**src/rtl/tc_2_sd_if.sv**
```systemverilog
// Stream bundle for tc_2_sd: two's-complement words in, sign-magnitude words out.
// The master side is the producer/consumer around the block; the slave side is tc_2_sd itself.
interface tc_2_sd_if #(
  parameter int bits = 32
);
  logic            in_valid;
  logic            in_ready;
  logic [bits-1:0] in_data;
  logic            out_valid;
  logic            out_ready;
  logic [bits-1:0] out_data;
  logic            out_ovf;

  modport master (
    output in_valid, in_data, out_ready,
    input  in_ready, out_valid, out_data, out_ovf
  );

  modport slave (
    input  in_valid, in_data, out_ready,
    output in_ready, out_valid, out_data, out_ovf
  );
endinterface

```
**src/rtl/tc_2_sd.sv**
```systemverilog
// Two's-complement to sign-magnitude converter, 2-stage valid/ready pipeline.
// Stage 1 conditionally inverts the low bits; stage 2 adds the sign back in as the +1.
module tc_2_sd #(
  parameter int bits  = 32,
  parameter int CNT_W = 16
) (
  input  logic             clk,
  input  logic             rst,
  tc_2_sd_if.slave         bus,
  output logic [CNT_W-1:0] ovf_cnt
);
  localparam logic [bits-1:0] MIN_NEG = {1'b1, {(bits-1){1'b0}}};

  logic            r_s1_valid;
  logic            r_s1_sign;
  logic            r_s1_ovf;
  logic [bits-2:0] r_s1_low;
  logic            r_s2_valid;
  logic [bits-1:0] r_out_data;
  logic            r_out_ovf;
  logic [CNT_W-1:0] r_ovf_cnt;

  logic w_s2_adv;
  logic w_in_ready;
  logic w_in_fire;
  logic w_out_fire;

  always_comb begin
    w_s2_adv   = r_s1_valid & (~r_s2_valid | bus.out_ready);
    w_in_ready = ~r_s1_valid | w_s2_adv;
    w_in_fire  = bus.in_valid & w_in_ready;
    w_out_fire = r_s2_valid & bus.out_ready;
  end

  always_ff @(posedge clk) begin
    if (rst) begin
      r_s1_valid <= 1'b0;
      r_s1_sign  <= 1'b0;
      r_s1_ovf   <= 1'b0;
      r_s1_low   <= '0;
      r_s2_valid <= 1'b0;
      r_out_data <= '0;
      r_out_ovf  <= 1'b0;
      r_ovf_cnt  <= '0;
    end else begin
      if (w_in_fire) begin
        r_s1_sign <= bus.in_data[bits-1];
        r_s1_low  <= bus.in_data[bits-1] ? ~bus.in_data[bits-2:0] : bus.in_data[bits-2:0];
        r_s1_ovf  <= (bus.in_data == MIN_NEG);
      end
      r_s1_valid <= w_in_fire | (r_s1_valid & ~w_s2_adv);

      // Carry out of the magnitude add is dropped: -2^(bits-1) wraps to "-0".
      if (w_s2_adv) begin
        r_out_data <= {r_s1_sign, r_s1_low + (bits-1)'(r_s1_sign)};
        r_out_ovf  <= r_s1_ovf;
      end
      r_s2_valid <= w_s2_adv | (r_s2_valid & ~bus.out_ready);

      if (w_out_fire && r_out_ovf && (r_ovf_cnt != '1))
        r_ovf_cnt <= r_ovf_cnt + CNT_W'(1);
    end
  end

  assign bus.in_ready  = w_in_ready;
  assign bus.out_valid = r_s2_valid;
  assign bus.out_data  = r_out_data;
  assign bus.out_ovf   = r_out_ovf;
  assign ovf_cnt       = r_ovf_cnt;
endmodule

```
**src/flat_wrapper.sv**
```systemverilog
// flat-port wrapper written by rule: the top's interface ports become plain ports
module tc_2_sd_flat 
#(
  parameter int bits  = 32,
  parameter int CNT_W = 16
)
  (clk, rst, ovf_cnt, bus_in_valid, bus_in_data, bus_out_ready, bus_in_ready, bus_out_valid, bus_out_data, bus_out_ovf);
  tc_2_sd_if #(.bits(bits)) bus_i ();
  input  logic clk;
  input  logic rst;
  output logic [CNT_W-1:0] ovf_cnt;
  input wire logic [$bits(bus_i.in_valid)-1:0] bus_in_valid;
  input wire logic [$bits(bus_i.in_data)-1:0] bus_in_data;
  input wire logic [$bits(bus_i.out_ready)-1:0] bus_out_ready;
  output wire logic [$bits(bus_i.in_ready)-1:0] bus_in_ready;
  output wire logic [$bits(bus_i.out_valid)-1:0] bus_out_valid;
  output wire logic [$bits(bus_i.out_data)-1:0] bus_out_data;
  output wire logic [$bits(bus_i.out_ovf)-1:0] bus_out_ovf;
  assign bus_i.in_valid = bus_in_valid;
  assign bus_i.in_data = bus_in_data;
  assign bus_i.out_ready = bus_out_ready;
  assign bus_in_ready = bus_i.in_ready;
  assign bus_out_valid = bus_i.out_valid;
  assign bus_out_data = bus_i.out_data;
  assign bus_out_ovf = bus_i.out_ovf;
  tc_2_sd #(.bits(bits), .CNT_W(CNT_W)) u_core (.clk(clk), .rst(rst), .bus(bus_i), .ovf_cnt(ovf_cnt));
endmodule
```
**config.mk**
```make
export PLATFORM = ihp-sg13g2
export DESIGN_NAME = tc_2_sd_flat
export DESIGN_NICKNAME = d
export VERILOG_FILES = /design/src/rtl/tc_2_sd_if.sv /design/src/rtl/tc_2_sd.sv /design/src/flat_wrapper.sv
export SDC_FILE = /design/constraint.sdc
export NUM_CORES = 1
export LEC_CHECK = 0
export ABC_AREA = 1
export BUFFER_PORTS_ARGS = -buffer_cell sg13g2_buf_2
export CAP_MARGIN = 40
export CORE_AREA = 18 18 140 143
export DETAILED_ROUTE_END_ITERATION = 7
export DIE_AREA = 0 0 158 161
export PLACE_DENSITY_LB_ADDON = 0.2
export SLEW_MARGIN = 20
export SYNTH_ARGS = -nofsm -noshare
export SYNTH_HDL_FRONTEND = slang
export SYNTH_SLANG_ARGS = --single-unit
```
**constraint.sdc**
```tcl
create_clock -name clk -period 5.4 [get_ports clk]
set_clock_uncertainty 0.15 [all_clocks]
set_input_delay 1.35 -clock clk [delete_from_list [all_inputs] [get_ports clk]]
set_output_delay 1.35 -clock clk [all_outputs]
set_load 0.02 [all_outputs]
```
### Yosys cells after proc, flatten, opt, wreduce, memory -nomap -nowiden

Cells that the tools add are included.

* add/subtract/negate cells: 2
* equality and inequality tests: 2
* multiplexer cells: 1
* bitwise logic cells: 14
* reduce and logical (&&, ||, !) cells: 2

Operators by type and width (number)
* == test 32 bit, second input constant: 1
* adder 31 x 1 -> 31 bit: 1
* two-way mux 31 bit: 1
* NOT 31 bit: 1
* adder 16 x 1 -> 16 bit, second input constant: 1
* inequality test 16 bit, second input constant: 1
* bitwise AND 1 bit: 5
* NOT 1 bit: 4
* OR 1 bit: 4
* logical AND 1 bit: 2

* bits in registers: 84
* input port bits: 36
* output and inout port bits: 51
* logic and storage cells: 29

### Logic depth before layout (Yosys ltp)

Gate-level depths: netlist (run 1).

* word-level depth: 6
* depth in mapped cells: 18
* gate-level depth less buffers: 17

### Least setup slack after synthesis (run 1)

OpenSTA, ideal clock, no wires.

* path kind: input to output
* start: in bus_out_ready
* end: out bus_in_ready
* data arrival time: 1.578 ns
* data required time: 3.900 ns
* slack: 2.322 ns
* stages: 2
* path buffers: 0
* cells stage by stage: inv_1 -> nand3_1

* cells in the longest elaborated chain, start to end: 3

Ends and longest elaborated chain
* start, declared: line flat_wrapper.sv:14 `input wire logic [$bits(bus_i.out_ready)-1:0] bus_out_ready;`
* OR 1 bit: line tc_2_sd.sv:29 `w_s2_adv = r_s1_valid & (~r_s2_valid | bus.out_ready);`
* bitwise AND 1 bit: line tc_2_sd.sv:29
* OR 1 bit: line tc_2_sd.sv:30 `w_in_ready = ~r_s1_valid | w_s2_adv;`
* end, declared: line flat_wrapper.sv:15 `output wire logic [$bits(bus_i.in_ready)-1:0] bus_in_ready;`

No other way between the ends.

### Final worst setup path (run 1)

Ends and elaborated chain as after synthesis.

==> impl_metrics.ini, run 1 <==
[status]
status = finished, violations left
violations = fanout limit

[routing]
wl_metal3_um = 6116
ant_nets = 0
vias = 3623
wl_per_cell_um = 20.52
drt_pre_antenna_iters = 5
wl_metal2_um = 7695
dr_wl_metal4_um = 227
drt_wl_total_um = 14040
via_per_inst = 5.297
drc = 0
first_iter_violations = 218

[min_path]
holdPathEnd = u_core.bus.out_ovf
hold_path.class = flop to flop
min_path_cells = 2
min-delay-start = u_core.bus.out_ovf

[critical_path]
r2r-start = u_core.r_s1_low[0]
critPathLaunchType = input port
crit_path_end_kind = output pin
reg2reg_depth = 13
required_ps = 3900
rrSetupSlack_ps = 2700
r2r_end = u_core.bus.out_data[30]
crit_arrival_ps = 1700
path_max_fanout = 3
worstSetupPathType = input port to output pin

[sta]
min_period_over_period = 0.5923
final-setup-viol-count = 0
timing.final.crit_period_ps = 3199
fmax_mhz = 312.6
finalSetupTns_ps = 0
tightest_slew_ps = 377.3
maxSlewHeadroom = 0.8495
drv_fanout = 1
rsz0062_at_grt = no
timing_hold_violations_final = 0
drv_slew = 0

[power_and_ir_drop]
leakage_nw = 362.6
powerDensity_mw_per_mm2 = 146.7
vdd_drop_max_v = 0.001317

[die]
die_height_um = 161
nWellTaps = 0
start_util = 0.5248
dieArea_mm2 = 0.02544
design.core.area_mm2 = 0.01469
num_rows = 32
pin_count = 87
die_w_um = 158

[global_routing]
grt_max_degree = 17
antenna_found_initial = 0
grt_util_all_layers = 0.07734
grt_pass1_wl_um = 22590
gr-total-overflow = 0
grt_pass1_vias = 3773

[placement]
dp_hpwl_um = 11340
dp_cells = 655
numPortBuffers = 86
place_congestion = 0.5382

[synth]
synth_area_leaders = dfrbpq_1, a21oi_1, o21ai_1
netlist_instances = 477
synth_area_mm2 = 0.007709
synth_mux_area_frac = 0
synth_compound_area_frac = 0.1760
seq_area_frac_synth = 0.5338
yosysWarnings = 1
ys_ff_latch = 84
netlist-cell-type-count = 23
synth_simple_gate_area_frac = 0.1290
synth_top_area_frac = 0.5338
synth-xor-area-share = 0.09602
synth_comb_area_leader = compound AO/OA/AOI/OAI gates
synth_area_leader_cell = dfrbpq_1
avgSynthCellArea_um2 = 16.16

[clock_tree]
cts.clk_slew.worst_paths_ps = 30
cts.sinks = 84
cts-root-buf = buf_4
hold_buffers = 0
postCtsSetupRepairBufs = 0
cts_resized = 0
htree_levels = 4
clock_latency_ps = 330
clock_path_buffers = 2
numCtsBuffers = 17
cts_tree = built

[layout]
syn2layout_area_growth_pct = 24.71
layout_commonest_cell = buf_2
fillers = 752
final_layout_size_suffix_gt1_frac = 0.1667
final_cells = 684
antennaDiodeCount = 0
layout.nets = 710
layout_common_cells = buf_2, dfrbpq_1, tiehi

[job]
max-cap-violations = 0
==> stage by stage <==
stage | setup WS (ps) | util | hold slack (ps) | instance area (um2) | power (mW)
detailed placement | 2198 | 0.6234 | 148.8 | 9157 | 1.023
floorplan | 2322 | - | 125.8 | 8312 | 0.9782
global placement | 2211 | 0.6234 | 137.1 | 9157 | 1.019
finish | 2201 | 0.6545 | 157.6 | 9615 | 1.410
CTS | 2199 | 0.6545 | 158.8 | 9615 | 1.419
global route | 2165 | 0.6545 | 176.0 | 9615 | 1.459
==> Yosys cell counts <==
master / n
nand2_1: 28
xnor2_1: 20
inv_1: 55
nor2_2: 2
tiehi: 1
a221oi_1: 1
o21ai_1: 73
buf_1: 27
nand2b_1: 6
xor2_1: 31
nor3_2: 5
and2_1: 1
or3_2: 1
nor4_1: 9
nand3_1: 7
a21oi_1: 75
nand4_1: 7
nand2_2: 2
nor3_1: 16
nor2b_2: 1
nor2b_1: 6
nor2_1: 19
dfrbpq_1: 84
==> layout make-up <==
cell class                      instances  area, um2  share of cell area
Inverter                               55      299.4             0.03114
Sequential cell                        84       4115              0.4280
Tie cell                               84      609.6             0.06341
Clock buffer                           17      391.9             0.04076
Timing Repair Buffer                  122       1041              0.1083
Clock inverter                         12      65.32            0.006794
Multi-Input combinational cell        310       3092              0.3216
==> sequential cells by signal (all words and copies together), names as in the netlist <==
register,flops
u_core.r_s1_sign,1
u_core.r_s1_valid,1
u_core.r_s1_low,31
u_core.bus.out_data,32
u_core.bus.out_valid,1
u_core.r_s1_ovf,1
u_core.ovf_cnt,16
u_core.bus.out_ovf,1
==> worst max path at each step <==
stage / startpoint / to / slack (ps) / depth (start not counted)
2_1_floorplan: bus_out_ready / bus_in_ready / 2320 / 2
3_3_place_gp: bus_out_ready / bus_in_ready / 2210 / 4
3_5_place_dp: bus_out_ready / bus_in_ready / 2200 / 4
4_1_cts: bus_out_ready / bus_in_ready / 2200 / 4
5_1_grt: bus_out_ready / bus_in_ready / 2160 / 4
6_report: bus_out_ready / bus_in_ready / 2200 / 4
==> kinds of logic (layout without fill, tap and decap cells) <==
family	after synthesis	in the layout
buffers and inverters	82	206
AND/OR/NAND/NOR	110	110
AO/OA/AOI/OAI	149	149
flip-flops	84	84
XOR/XNOR	51	51
other	1	84
==> worst max-delay path, cell delays in order <==
cell and delay (ps):
buf_2 60, inv_1 40, nand3_1 110, buf_2 130
==> power breakdown <==
part	internal [mW]	switching (mW)
registers	0.884	0.0131
clock network	0.230	0.165
logic	0.0443	0.0734
==> routing by layer <==
metal | part of all wire | global-route usage
Metal4 | 0.016 | 0
Metal2 | 0.55 | 0.1933
Metal5 | 0 | 0
Metal3 | 0.44 | 0.1227
Note: power is estimated with default switching activity, not from simulation.
==> run 2, diff against run 1 <==
Clock period 5.4 ns to 3.2 ns, I/O delays scaled along.
==> run 2 against run 1 <==
Effect of this change:
- the flow still finishes with violations (fanout limit)
- flip-flop and latch count is the same
- sequential power up 68%
- cell count is 0.58% higher
- global-route usage down 0.055 points
- setup slack worse by 1700 ps
- core utilization up 0.21 points
- critical endpoint is now u_core.bus.out_data[30]
- largest cell class unchanged
- highest routed layer unchanged
==> impl_metrics.ini, run 2 (synthesis results as in run 1) <==
[layout]
multi_input_area_mm2 = 0.003092
final_layout_size_suffix_gt1_frac = 0.1672
utilization = 0.6566
syn2layout_area_growth_pct = 25.11
fillers = 757
design_area_mm2 = 0.009645
layout_commonest_cell = buf_2
largest_reg_flops = 32
antennaDiodeCount = 0
layout.nets = 714
final_cells = 688
layout_common_cells = buf_2, dfrbpq_1, tiehi
regArea_mm2 = 0.004115

[global_routing]
grt_pass1_wl_um = 22450
gr-total-overflow = 0
grt_pass1_vias = 3679
grt_util_all_layers = 0.07680
antenna_found_initial = 0
grt_max_degree = 17

[placement]
dp_hpwl_um = 11220
place_ws_ps = 545.4
numPortBuffers = 86
dp_cells = 659
placed_area_mm2 = 0.009188
place_congestion = 0.5230

[clock_tree]
postCtsSetupRepairBufs = 0
cts.clk_slew.worst_paths_ps = 40
clock_path_buffers = 2
cts_resized = 0
cts-root-buf = buf_4
htree_levels = 4
cts_tree = built
cts.sinks = 84
hold_buffers = 0
numCtsBuffers = 17
clock_latency_ps = 340

[die]
design.core.area_mm2 = 0.01469
num_rows = 32
pin_count = 87
die_height_um = 161
die_w_um = 158
nWellTaps = 0
dieArea_mm2 = 0.02544
start_util = 0.5248

[routing]
drt_pre_antenna_iters = 4
wl_per_cell_um = 20.27
drc = 0
first_iter_violations = 179
via_per_inst = 5.177
vias = 3562
drt_wl_total_um = 13940
ant_nets = 0

[status]
violations = fanout limit
status = finished, violations left

[critical_path]
crit_arrival_ps = 2770
worstSetupPathType = flop to flop
crit_path_end_kind = flop
required_ps = 3270
path_max_fanout = 4
critPathLaunchType = flop

[sta]
hold_slack_ps = 156.3
timing_hold_violations_final = 0
min_period_over_period = 0.8426
maxSlewHeadroom = 0.8595
timing.final.crit_period_ps = 2696
drv_fanout = 1
fmax_mhz = 370.9
rsz0062_at_grt = no
tightest_slew_ps = 352.3
finalSetupTns_ps = 0
final-setup-viol-count = 0
fin_ws_ps = 503.6
drv_slew = 0

[power_and_ir_drop]
vdd_drop_max_v = 0.006249
p_total_mw = 2.379
powerDensity_mw_per_mm2 = 246.6
leakage_nw = 361.9

[min_path]
hold_path.class = flop to flop

[job]
max-cap-violations = 0
[run 2: cell count changes in the layout (fill, tap and decap cells not counted)]
cell	change
buf_1	+3
buf_2	+1
[run 2: layout make-up]
type	count	share of cell area
clock buffer	17	0.04063
clock inverter	12	0.006772
inverter	55	0.03104
multi-input combinational	310	0.3205
sequential	84	0.4266
tie	84	0.06321
timing repair buffer	126	0.1112
[run 2: worst max-delay path: stages (launching register included)]
cell,delay (ps)
dfrbpq_1,200
nand3_1,190
nor3_2,180
nand4_1,310
nor3_2,200
nand4_1,320
nor3_2,200
nand4_1,270
nor3_2,200
nand2_2,100
nor2_2,70
nand3_1,70
nor2b_1,90
nor2b_2,40
[run 2: power breakdown]
group / total [mW] / internal, mW / switching (mW)
combinational: 0.201 / 0.0757 / 0.125
clock: 0.665 / 0.388 / 0.277
sequential: 1.51 / 1.49 / 0.0211
[run 2: final timing paths]
kind | from | endpoint | slack [ps] | cells past startpoint
max | u_core.r_s1_low[0] | u_core.bus.out_data[30] | 500 | 13
min | u_core.bus.out_ovf | u_core.bus.out_ovf | 160 | 2
max reg2reg | u_core.r_s1_low[0] | u_core.bus.out_data[30] | 500 | 13
min reg2reg | u_core.bus.out_ovf | u_core.bus.out_ovf | 160 | 2
[run 2: metal layers]
metal | global-route usage | wire (um) | up-vias
Metal5 | 0 | 0 | -
Metal4 | 0 | 178 | 0
Metal3 | 0.1229 | 6130 | 46
Metal2 | 0.1905 | 7635 | 1532
Metal1 | - | - | 1984
==> run 3, diff against run 2 <==
Settings changed: CORE_AREA 18 18 140 143 to 18 18 144 147, DIE_AREA 0 0 158 161 to 0 0 162 165.
Clock period 3.2 ns to 2.35 ns, I/O delays scaled along.
==> run 3 against run 2 <==
Effect of this change:
- the flow still finishes with violations (fanout limit)
- wire length up 5.4%
- core utilization down 3.4 points
- register-to-register slack worse by 350 ps
- total power up 36%
- largest power group unchanged
==> impl_metrics.ini, run 3 (synthesis results as in run 1) <==
[status]
status = finished, violations left
violations = fanout limit

[critical_path]
critPathLaunchType = flop
crit_path_end_kind = flop
required_ps = 2410
rrSetupSlack_ps = 150
r2r_end = u_core.bus.out_data[22]
worstSetupPathType = flop to flop
r2r-start = u_core.r_s1_low[0]
reg2reg_depth = 13
path_max_fanout = 4
crit_arrival_ps = 2260

[routing]
drt_pre_antenna_iters = 4
wl_metal3_um = 6260
wl_metal2_um = 8266
wl_per_cell_um = 20.96
drt_wl_total_um = 14690
via_per_inst = 5.208
drc = 0
ant_nets = 0
first_iter_violations = 196
dr_wl_metal4_um = 166
vias = 3651

[job]
max-cap-violations = 0

[layout]
antennaDiodeCount = 0
regArea_mm2 = 0.004119
final_layout_size_suffix_gt1_frac = 0.1740
layout_commonest_cell = buf_2
largest_reg_flops = 32
multi_input_area_mm2 = 0.003095
fillers = 843
layout_common_cells = buf_2, tiehi, dfrbpq_1
layout.nets = 727
syn2layout_area_growth_pct = 26.78
design_area_mm2 = 0.009774

[placement]
place_ws_ps = 18.33
numPortBuffers = 86
placed_area_mm2 = 0.009219
place_congestion = 0.5159
dp_hpwl_um = 11760

[sta]
maxSlewHeadroom = 0.9006
fmax_mhz = 455.1
drv_slew = 0
tightest_slew_ps = 249.3
drv_fanout = 1
timing.final.crit_period_ps = 2197
rsz0062_at_grt = yes
timing_hold_violations_final = 0
finalSetupTns_ps = 0
final-setup-viol-count = 0
min_period_over_period = 0.9351
fin_ws_ps = 152.6

[power_and_ir_drop]
vdd_drop_max_v = 0.008074
powerDensity_mw_per_mm2 = 332.0
leakage_nw = 415.6

[global_routing]
antenna_found_initial = 0
grt_pass1_vias = 3808
gr-total-overflow = 0
grt_util_all_layers = 0.07682
grt_max_degree = 17
grt_pass1_wl_um = 23450

[clock_tree]
cts-root-buf = buf_4
hold_buffers = 0
clock_path_buffers = 2
clock_latency_ps = 330
cts.clk_slew.worst_paths_ps = 30
numCtsBuffers = 17
cts_tree = built
htree_levels = 4
cts.sinks = 84

[die]
die_w_um = 162
pin_count = 87
start_util = 0.4914
num_rows = 33
die_height_um = 165
design.core.area_mm2 = 0.01569
nWellTaps = 0
dieArea_mm2 = 0.02673

[min_path]
hold_path.class = flop to flop
min-delay-start = u_core.r_s1_low[26]
holdPathEnd = u_core.r_s1_low[26]
min_path_cells = 2
run 3: cell type report:
cell class,count,share of cell area
multi-input cells,310,0.3167
flip-flops and latches,84,0.4214
inverters,55,0.03081
clock buffers,17,0.04010
clock inverters,12,0.006683
repair buffers,139,0.1220
tie cells,84,0.06237
run 3: stage by stage:
stage | util | hold slack [ps] | cells | power (mW)
after detailed placement | 0.5877 | 143.2 | 661 | 2.354
after global routing | 0.6231 | 167.0 | 701 | 3.372
final | 0.6231 | 150.6 | 701 | 3.245
after global placement | 0.5877 | 138.8 | 661 | 2.348
after CTS | 0.6179 | 153.6 | 692 | 3.266
after floorplan | - | 125.8 | 560 | 2.248
run 3: critical path: stages, from the launching register on:
cell	delay [ps]
dfrbpq_2	200
nand3_1	130
nor3_2	120
nand4_1	190
nor3_2	160
nand4_1	220
nor3_2	170
nand2_1	130
nor2_2	130
nand2_2	110
nor3_2	130
a21oi_1	90
nand2b_1	90
a21oi_1	60
run 3: worst max-delay path by stage:
stage / from / slack (ps) / to / depth (start not counted)
CTS: u_core.r_s1_low[0] / 80 / u_core.bus.out_data[30] / 14
global placement: u_core.r_s1_low[0] / 120 / u_core.bus.out_data[30] / 13
finish: u_core.r_s1_low[0] / 150 / u_core.bus.out_data[22] / 13
global route: u_core.r_s1_low[0] / -20 / u_core.bus.out_data[22] / 13
detailed placement: u_core.r_s1_low[0] / 20 / u_core.bus.out_data[30] / 13
floorplan: u_core.r_s1_low[0] / 130 / u_core.bus.out_data[30] / 13
run 3: routing by layer:
| layer | global-route usage | up-vias | part of all wire |
|---|---|---|---|
| Metal1 | - | 2020 | - |
| Metal5 | 0 | - | 0 |
| Metal3 | 0.1173 | 40 | 0.43 |
| Metal2 | 0.2005 | 1591 | 0.56 |
| Metal4 | 0 | 0 | 0.011 |
run 3: what timing repair did:
item,4_1_cts,5_1_grt
gates cloned,0,0
pin swaps,1,9
endpoints found under the hold margin,0,0
setup buffers,2,9
gates resized for setup,0,4
setup endpoints to repair,2,14
run 3: report_power, final:
group,total (mW),switching (mW),internal [mW]
Combinational,0.275,0.170,0.105
Sequential,2.06,0.0301,2.03
Clock,0.909,0.381,0.528
Total,3.25,0.581,2.66
